--- config.mk ---
export PLATFORM = ihp-sg13g2
export DESIGN_NAME = regfile_sb
export DESIGN_NICKNAME = d
export VERILOG_FILES = /design/src/rtl/bpf_regs_pkg.sv /design/src/rtl/ld_tag_fifo.sv /design/src/rtl/regfile_sb.sv
export SDC_FILE = /design/constraint.sdc
export NUM_CORES = 1
export LEC_CHECK = 0
export ABC_AREA = 1
export ABC_CLOCK_PERIOD_IN_PS = 1900
export BUFFER_PORTS_ARGS = -buffer_cell sg13g2_buf_4
export CAP_MARGIN = 5
export CORE_ASPECT_RATIO = 1.1
export CORE_MARGIN = 20
export CORE_UTILIZATION = 25
export DETAILED_ROUTE_END_ITERATION = 16
export GPL_ROUTABILITY_DRIVEN = 0
export GPL_TIMING_DRIVEN = 0
export HOLD_SLACK_MARGIN = 0.12
export PLACE_DENSITY = 0.47
export SETUP_SLACK_MARGIN = 0.4
export SLEW_MARGIN = 20
export SYNTH_ARGS = -nofsm -noshare
export SYNTH_HDL_FRONTEND = slang
export SYNTH_SLANG_ARGS = --single-unit
--- constraint.sdc ---
create_clock -name iCLK -period 1.9 [get_ports iCLK]
set_input_delay 0.38 -clock iCLK [delete_from_list [all_inputs] [get_ports iCLK]]
set_output_delay 0.38 -clock iCLK [all_outputs]
set_load 0.005 [all_outputs]
--- src/rtl/bpf_regs_pkg.sv ---
// Shared register-file types and constants.
// Imported by the register file, its load-tag FIFO and the downstream select mux.
package bpf_regs_pkg;

    localparam int DATA_W   = 8;
    localparam int NREGS    = 4;
    localparam int ADDR_W   = 2;
    localparam int LD_DEPTH = 2;

    typedef logic [DATA_W-1:0] reg_t;
    typedef logic [ADDR_W-1:0] regaddr_t;

endpackage : bpf_regs_pkg

--- src/rtl/ld_tag_fifo.sv ---
// In-order FIFO of destination tags for loads that are still in flight.
// Every slot's valid bit and tag are exported so the parent can OR-reduce
// them into a per-register pending vector without waiting on a pop.
module ld_tag_fifo
    import bpf_regs_pkg::*;
#(
    parameter int DEPTH = LD_DEPTH
) (
    input  logic                 clk,
    input  logic                 rst_n,
    input  logic                 push,
    input  regaddr_t             push_tag,
    input  logic                 pop,
    output logic                 full,
    output logic                 empty,
    output regaddr_t             head_tag,
    output logic [DEPTH-1:0]     entry_valid,
    output regaddr_t             entry_tag [DEPTH]
);

    localparam int PTR_W = (DEPTH > 1) ? $clog2(DEPTH) : 1;
    localparam int CNT_W = $clog2(DEPTH + 1);

    regaddr_t           tag_q   [DEPTH];
    regaddr_t           tag_d   [DEPTH];
    logic [DEPTH-1:0]   valid_q;
    logic [DEPTH-1:0]   valid_d;
    logic [PTR_W-1:0]   wr_ptr_q;
    logic [PTR_W-1:0]   wr_ptr_d;
    logic [PTR_W-1:0]   rd_ptr_q;
    logic [PTR_W-1:0]   rd_ptr_d;
    logic [CNT_W-1:0]   count_q;
    logic [CNT_W-1:0]   count_d;
    logic               push_ok;
    logic               pop_ok;

    // Pointer advance that wraps at DEPTH, so non-power-of-two depths also work.
    function automatic logic [PTR_W-1:0] ptr_next(input logic [PTR_W-1:0] ptr);
        if (ptr == PTR_W'(DEPTH - 1)) begin
            return '0;
        end
        return ptr + 1'b1;
    endfunction

    // Flags come only from registered count so no input reaches them combinationally.
    always_comb begin
        full    = (count_q == CNT_W'(DEPTH));
        empty   = (count_q == '0);
        push_ok = push && !full;
        pop_ok  = pop && !empty;
    end

    // Next-state for slots, pointers and occupancy; a pop frees the head slot
    // before a push claims the tail slot so both may happen in one cycle.
    always_comb begin
        tag_d    = tag_q;
        valid_d  = valid_q;
        wr_ptr_d = wr_ptr_q;
        rd_ptr_d = rd_ptr_q;
        count_d  = count_q;
        if (pop_ok) begin
            valid_d[rd_ptr_q] = 1'b0;
            rd_ptr_d          = ptr_next(rd_ptr_q);
        end
        if (push_ok) begin
            tag_d[wr_ptr_q]   = push_tag;
            valid_d[wr_ptr_q] = 1'b1;
            wr_ptr_d          = ptr_next(wr_ptr_q);
        end
        case ({push_ok, pop_ok})
            2'b10:   count_d = count_q + 1'b1;
            2'b01:   count_d = count_q - 1'b1;
            default: count_d = count_q;
        endcase
    end

    // FIFO state registers; reset discards every outstanding tag.
    always_ff @(posedge clk or negedge rst_n) begin
        if (!rst_n) begin
            for (int i = 0; i < DEPTH; i++) begin
                tag_q[i] <= '0;
            end
            valid_q  <= '0;
            wr_ptr_q <= '0;
            rd_ptr_q <= '0;
            count_q  <= '0;
        end else begin
            tag_q    <= tag_d;
            valid_q  <= valid_d;
            wr_ptr_q <= wr_ptr_d;
            rd_ptr_q <= rd_ptr_d;
            count_q  <= count_d;
        end
    end

    // Expose slot contents for the pending OR-reduction and the oldest tag for retirement.
    always_comb begin
        head_tag    = tag_q[rd_ptr_q];
        entry_valid = valid_q;
        for (int i = 0; i < DEPTH; i++) begin
            entry_tag[i] = tag_q[i];
        end
    end

endmodule : ld_tag_fifo

--- src/rtl/regfile_sb.sv ---
// Four-entry register file with a load scoreboard.
// ALU results write in one cycle; memory loads are tracked by destination tag
// until their data returns, and ALU writes to a register with a load still in
// flight are dropped and flagged so the older load cannot be overtaken.
module regfile_sb #(
    parameter int DATA_W   = bpf_regs_pkg::DATA_W,
    parameter int NREGS    = bpf_regs_pkg::NREGS,
    parameter int LD_DEPTH = bpf_regs_pkg::LD_DEPTH
) (
    input  logic              iCLK,
    input  logic              inRST,
    input  logic              iALU_WE,
    input  logic [1:0]        iALU_ADDR,
    input  logic [DATA_W-1:0] iALU_DATA,
    input  logic              iLD_ISSUE,
    input  logic [1:0]        iLD_ADDR,
    output logic              oISSUE_READY,
    input  logic              iLD_VALID,
    input  logic [DATA_W-1:0] iLD_DATA,
    output logic              oLD_READY,
    input  logic [1:0]        iRD_SEL,
    output logic              oSTALL,
    output logic [DATA_W-1:0] oREGS [0:NREGS-1],
    output logic [NREGS-1:0]  oPENDING,
    output logic              oWAW_ERR
);

    import bpf_regs_pkg::*;

    logic [DATA_W-1:0]   regs_q [NREGS];
    logic [DATA_W-1:0]   regs_d [NREGS];
    logic                waw_q;
    logic                waw_d;

    logic                fifo_full;
    logic                fifo_empty;
    regaddr_t            head_tag;
    logic [LD_DEPTH-1:0] entry_valid;
    regaddr_t            entry_tag [LD_DEPTH];

    logic                issue_accept;
    logic                ld_accept;
    logic                alu_commit;
    logic [NREGS-1:0]    pending;

    ld_tag_fifo #(
        .DEPTH       (LD_DEPTH)
    ) u_tag_fifo (
        .clk         (iCLK),
        .rst_n       (inRST),
        .push        (iLD_ISSUE),
        .push_tag    (iLD_ADDR),
        .pop         (iLD_VALID),
        .full        (fifo_full),
        .empty       (fifo_empty),
        .head_tag    (head_tag),
        .entry_valid (entry_valid),
        .entry_tag   (entry_tag)
    );

    // A register is pending while any live FIFO slot names it; duplicates keep it set.
    always_comb begin
        pending = '0;
        for (int r = 0; r < NREGS; r++) begin
            for (int i = 0; i < LD_DEPTH; i++) begin
                if (entry_valid[i] && (entry_tag[i] == regaddr_t'(r))) begin
                    pending[r] = 1'b1;
                end
            end
        end
    end

    // Handshake acceptance and the WAW guard on ALU writes.
    always_comb begin
        issue_accept = iLD_ISSUE && !fifo_full;
        ld_accept    = iLD_VALID && !fifo_empty;
        alu_commit   = iALU_WE && !pending[iALU_ADDR];
        waw_d        = iALU_WE && pending[iALU_ADDR];
    end

    // Register-array next state; the load target is always pending, so it can
    // never coincide with a committed ALU write.
    always_comb begin
        regs_d = regs_q;
        if (alu_commit) begin
            regs_d[iALU_ADDR] = iALU_DATA;
        end
        if (ld_accept) begin
            regs_d[head_tag] = iLD_DATA;
        end
    end

    // Register array and dropped-write flag, cleared asynchronously on reset.
    always_ff @(posedge iCLK or negedge inRST) begin
        if (!inRST) begin
            for (int r = 0; r < NREGS; r++) begin
                regs_q[r] <= '0;
            end
            waw_q <= 1'b0;
        end else begin
            regs_q <= regs_d;
            waw_q  <= waw_d;
        end
    end

    // Output drive; iRD_SEL to oSTALL is the only combinational input path.
    always_comb begin
        for (int r = 0; r < NREGS; r++) begin
            oREGS[r] = regs_q[r];
        end
        oPENDING     = pending;
        oSTALL       = pending[iRD_SEL];
        oWAW_ERR     = waw_q;
        oISSUE_READY = !fifo_full;
        oLD_READY    = !fifo_empty;
    end

    // issue_accept documents the push condition the FIFO applies internally.
    logic unused_ok;
    always_comb begin
        unused_ok = issue_accept;
    end

endmodule : regfile_sb

After elaboration in Yosys (flattened, before gate mapping)
Cells that the tools add are included.
{"block": "word_totals", "register_bits": 43, "in_bits": 27, "out_inout_bits": 40, "wordCells": 109}
{"block": "classes", "n_addsub": 4, "n_lt_le_gt_ge": 13, "n_eq_ne": 9, "mux": 41, "n_bitwise": 7, "reduce_logical": 24}
{"operator": "bitwise mux 32 bit", "count": 2}
{"operator": "two-way mux 32 bit", "count": 2}
{"operator": "demux 8 bit (select 2 bit)", "count": 2}
{"operator": "two-way mux 1 bit", "count": 20}
{"operator": "logical AND 1 bit", "count": 17}
{"operator": "two-way mux 8 bit", "count": 2}
{"operator": "== test 2 bit, second input constant", "count": 6}
{"operator": "two-way mux 2 bit", "count": 6}
{"operator": "== test 2 x 1 -> 1 bit, second input constant", "count": 3}
{"operator": ">= comparator 3 bit, second input constant", "count": 2}
{"operator": "logical NOT 2 bit", "count": 3}
{"operator": "< comparator 2 x 3 -> 1 bit, second input constant", "count": 2}
{"operator": "< comparator 3 x 1 -> 1 bit, second input constant", "count": 2}
{"operator": "inverter 2 -> 3 bit", "count": 2}
{"operator": "binary-select mux 1 bit (select 2 bit)", "count": 2}
{"operator": "bitwise mux 4 bit", "count": 1}
{"operator": ">= comparator 2 bit, second input constant", "count": 2}
{"operator": "< comparator 1 x 2 -> 1 bit, second input constant", "count": 2}
{"operator": "inverter 1 -> 2 bit", "count": 2}
{"operator": "case mux 2 bit (2 select lines)", "count": 1}
{"operator": "logical NOT 1 bit", "count": 3}
{"operator": "adder 1 bit, second input constant", "count": 2}
{"operator": "adder 2 x 1 -> 2 bit, second input constant", "count": 1}
{"operator": "bitwise AND 2 bit", "count": 1}
{"operator": "other kinds (8)", "count": 10}

Depth between registers and ports, before layout
{"block": "logic_depth", "depth_word": 11, "ltp_mapped": 12}

Modules after synthesis
A second synthesis with hierarchy kept.
{"block": "hier_totals", "hier_cells": 352, "area_unflattened_um2": 4953.3}
{"mod": "regfile_sb", "n_inst": 1, "cells_per_inst": 298, "area_per_inst_um2": 4075.1, "seq_area_each_um2": 1616.6}
{"mod": "ld_tag_fifo", "n_inst": 1, "cells_per_inst": 54, "area_per_inst_um2": 878.2, "seq_area_each_um2": 489.9}

Worst setup path after synthesis
Ideal clock, no wire load.
{"block": "synth_timing", "path_kind": "input -> register", "from": "input port iLD_VALID", "to": "register regs_q, in the netlist oREGS[7]", "setup_ps": 118, "arrival_ps": 1009, "path_slack_ps": 773, "cell_stages": 8, "path_buffers": 1, "path_cell_list": "nand2_2 nand2b_2 nor2_2 buf_8 nand2_2 o21ai_1 nand2_1 nand2_1"}
{"block": "synth_between", "elab_chain_cells": 2}
{"item": "start, declared", "line_no": "regfile_sb.sv:18", "rtl": "input logic iLD_VALID,"}
{"item": "logical AND 1 bit", "line_no": "regfile_sb.sv:76", "rtl": "ld_accept = iLD_VALID && !fifo_empty;"}
{"item": "two-way mux 32 bit", "line_no": "regfile_sb.sv:88", "rtl": "if (ld_accept) begin"}
{"item": "end signal, assigned", "line_no": "regfile_sb.sv:101", "rtl": "regs_q <= regs_d;"}
{"item": "end, declared", "line_no": "regfile_sb.sv:30", "rtl": "logic [DATA_W-1:0] regs_q [NREGS];"}
No other way between the ends.
A chain may end at the register's enable or synchronous reset.

Worst setup path in the final report
{"block": "layout_timing", "from": "register u_tag_fifo.count_q[0]", "to": "register regs_q, in the netlist oREGS[6]"}
{"block": "layout_between", "elab_chain_cells": 4}
{"item": "start, declared", "line_no": "ld_tag_fifo.sv:32", "rtl": "logic [CNT_W-1:0] count_q;"}
{"item": "start signal, assigned", "line_no": "ld_tag_fifo.sv:92", "rtl": "count_q <= count_d;"}
{"item": "logical NOT 2 bit", "line_no": "ld_tag_fifo.sv:48", "rtl": "empty = (count_q == '0);"}
{"item": "logical NOT 1 bit", "line_no": "regfile_sb.sv:76"}
{"item": "logical AND 1 bit", "line_no": "regfile_sb.sv:76"}
{"item": "two-way mux 32 bit", "line_no": "regfile_sb.sv:88"}
No other way between the ends.

==> impl_results.md <==
* Setup_tns at 0 ns
* Grt ovf at 0
* Min cycle time layout at 1.381 ns
* 1st-pass router iterations at 4
* Global Route Usage Sum at 0.04997
* Core area at 0.01839 sq mm
* Cell Area, Placed at 0.005871 sq mm
* # IOs at 67
* Metal3 usage at 0.07825
* Final Hold Vio Count at 0
* Clk sinks at 43
* Iter 0 DRT Violations at 53
* Worst setup path end: oREGS[6]
* Fmax at 0.7243 GHz
* Arr. time, crit path at 1.44 ns
* Fin area at 0.006134 sq mm
* Worst-case reg-to-reg path depth at 11
* Die area at 0.03177 sq mm
* Worst setup SP type: register
* Maxcap violations at 0
* Slew headroom at 0.9052
* DR vias/cell at 5.258
* Worst-Skew Late Latency at 0.17 ns
* Die width at 171.8 microns
* Leakage at 800.9 nW
* Synth Cell Area at 0.004776 sq mm
* CTS max path bufs at 2
* #FFs+latches synth at 43
* First-pass GRT wire length at 17160 microns
* Worst-Margin Slew at 0.2378 ns
* Reg2Reg Capture Point: oREGS[6]
* Post-Syn Instances at 344
* Max stage delay on crit path at 0.23 ns
* DR WL/cell at 25.63 microns
* CTS Buf Count at 9
* CP Max Fanout at 8
* Placed insts at 429
* Vias in the first global route at 2487
* Initial antenna violation count at 0
* CP endpoint kind: register
* Final period util at 0.7267
* Vias at 2345
* Antenna-violating nets left at 0
* I/O Buffers at 66
* RSZ-0062 raised after global routing: true
* Overall die height at 185.0 microns
* Initial Util at 0.2596
* Largest net degree at the start of global routing at 9
* Worst VDD drop at 0.004963 V
* FILL cells at 1256
* Hold Crit Class: register to register
* GRT Metal4 Usage at 0
* Crit-path cells: inv_4, nand2_2, nand2_2, nand2b_2, nor2_2, buf_8, buf_1, inv_4, buf_1, nand3_1, nand2_1
* Finish-stage setup viols at 0
* Row count at 37
* GR Util Metal2 at 0.1269
* NumNets Final at 470
* DP HPWL at 9047 microns
* Avg Inst Size Synth at 13.88 sq um
* Final Total Pwr at 4.105 mW
* Reg clk slew, reported paths at 0.03 ns
* CP required at 1.96 ns
* Crit Path Class: register to register
* Outcome: completed
* Syn. warnings at 1
* Pwr per Cell Area at 669.2 mW/mm^2
* Clock skew at 0.004163 ns
* N_taps at 0
* Hold WS at 0.2925 ns
* Non-filler cells in the finished layout at 446
* Routed WL at 11430 microns
* Diodes inserted at 0
* Distinct cells, synth at 21
* Reg-to-reg startpoint: u_tag_fifo.count_q[0]
* CP startpoint: u_tag_fifo.count_q[0]
* Clock H-tree levels at 3
* Slew Viols, Final at 0
* Crit-path slowest cell: dfrbpq_1
* Register area share after synthesis at 0.4411
* Area Growth Syn to Fin at 28.46%
* Clock root buffer: buf_8
* Hold buffer count at cts at 0
* Layout cell share with drive strength beyond 1 at 0.2623
* CTS tree: built
* Top Usage Layer GRT: Metal2
* Pins over their fanout limit at 0
* Net Count, Synth at 371
* DRC viols at 0
* Worst R2R Setup Slack at 0.52 ns
==> state kept, by name, summed over array words and instances, names as in the netlist <==
| signal | count |
|---|---|
| u_tag_fifo.entry_tag | 4 |
| oREGS | 32 |
| u_tag_fifo.count_q | 2 |
| u_tag_fifo.entry_valid | 2 |
| oWAW_ERR | 1 |
| u_tag_fifo.rd_ptr_q | 1 |
| u_tag_fifo.wr_ptr_q | 1 |
==> how the worst min path moves through the flow <==
| stage | start | endpoint | slack (ns) | cells after the start |
|---|---|---|---|---|
| 2_1_floorplan | u_tag_fifo.wr_ptr_q | u_tag_fifo.wr_ptr_q | 0.27 | 1 |
| 3_3_place_gp | u_tag_fifo.wr_ptr_q | u_tag_fifo.wr_ptr_q | 0.28 | 1 |
| 3_5_place_dp | u_tag_fifo.wr_ptr_q | u_tag_fifo.wr_ptr_q | 0.28 | 1 |
| 4_1_cts | u_tag_fifo.wr_ptr_q | u_tag_fifo.wr_ptr_q | 0.29 | 1 |
| 5_1_grt | u_tag_fifo.wr_ptr_q | u_tag_fifo.wr_ptr_q | 0.31 | 1 |
| 6_report | u_tag_fifo.wr_ptr_q | u_tag_fifo.wr_ptr_q | 0.29 | 1 |
==> timing repair <==
action,CTS,global route
pin swaps,1,1
gates cloned,0,0
resized for setup,0,1
setup buffers,1,2
endpoints found under the hold margin,0,0
setup endpoints to repair,8,9
==> layout by cell type (no fill, tap or decap), types with 4 or more instances in the layout <==
master    instances
nand3_1          44
dfrbpq_1         43
inv_4             6
inv_1            23
xnor2_1           4
nor2b_2           4
a21oi_1           4
o21ai_1          13
nor2_1           32
buf_4            70
buf_1            21
nand2_1          87
buf_8            17
nor2b_1          56
nand2_2          10
==> cell families (layout without fill, tap and decap cells) <==
logic type	after synthesis	in the layout	share of synthesized area
xor+xnor	4	4	0.01216
flops	43	43	0.4411
buf+inv	40	142	0.09271
compound gates	18	18	0.03533
simple gates	239	239	0.4187
==> per-layer routing <==
layer / vias up / share of wire / routed length, microns
Metal1: 1310 / - / -
Metal2: 1027 / 0.56 / 6361
Metal3: 8 / 0.44 / 5001
Metal4: 0 / 0.0061 / 70
Metal5: - / 0 / 0
==> where the power goes <==
group	total (mW)	switching [mW]	internal, mW
sequential	2.01	0.194	1.81
clock	0.611	0.254	0.356
combinational	1.49	0.651	0.835
==> worst max-delay path: cells and delay by family (launching register included) <==
family                 cells  cell delay [ns]
buffers and inverters      5             0.51
AND/OR/NAND/NOR            6             0.53
flip-flops                 1             0.23
==> metrics by stage <==
step | worst slack, ns | utilization
finish | 0.5193 | 0.3335
global placement | 0.5159 | 0.3117
global route | 0.3894 | 0.3335
CTS | 0.4138 | 0.3326
floorplan | 0.7729 | -
detailed placement | 0.2336 | 0.3192
==> cells in the mapped netlist <==
cell | n | area, sq um
o21ai_1 | 13 | 117.9
buf_8 | 8 | 188.7
buf_2 | 2 | 18.14
nand2_2 | 10 | 108.9
nand3b_1 | 1 | 12.70
inv_1 | 18 | 97.98
nand3_1 | 44 | 399.2
dfrbpq_1 | 43 | 2107
a21oi_2 | 1 | 14.52
nor2b_1 | 56 | 508.0
xnor2_1 | 4 | 58.06
inv_4 | 6 | 65.32
buf_4 | 4 | 58.06
nand2_1 | 87 | 631.4
nand2b_1 | 1 | 9.072
nor2b_2 | 4 | 50.80
a21oi_1 | 4 | 36.29
inv_2 | 2 | 14.52
nor2_2 | 3 | 32.66
nand2b_2 | 1 | 14.52
nor2_1 | 32 | 232.2
==> cell type report <==
type | instances | area (sq um) | share of cell area
clock buffers | 9 | 212.3 | 0.03461
flip-flops and latches | 43 | 2107 | 0.3434
repair buffers | 88 | 1119 | 0.1825
clock inverters | 5 | 27.22 | 0.004437
plain buffers | 14 | 264.9 | 0.04318
multi-input cells | 261 | 2226 | 0.3629
inverters | 26 | 177.8 | 0.02899
Note: power is estimated with default switching activity, not from simulation.
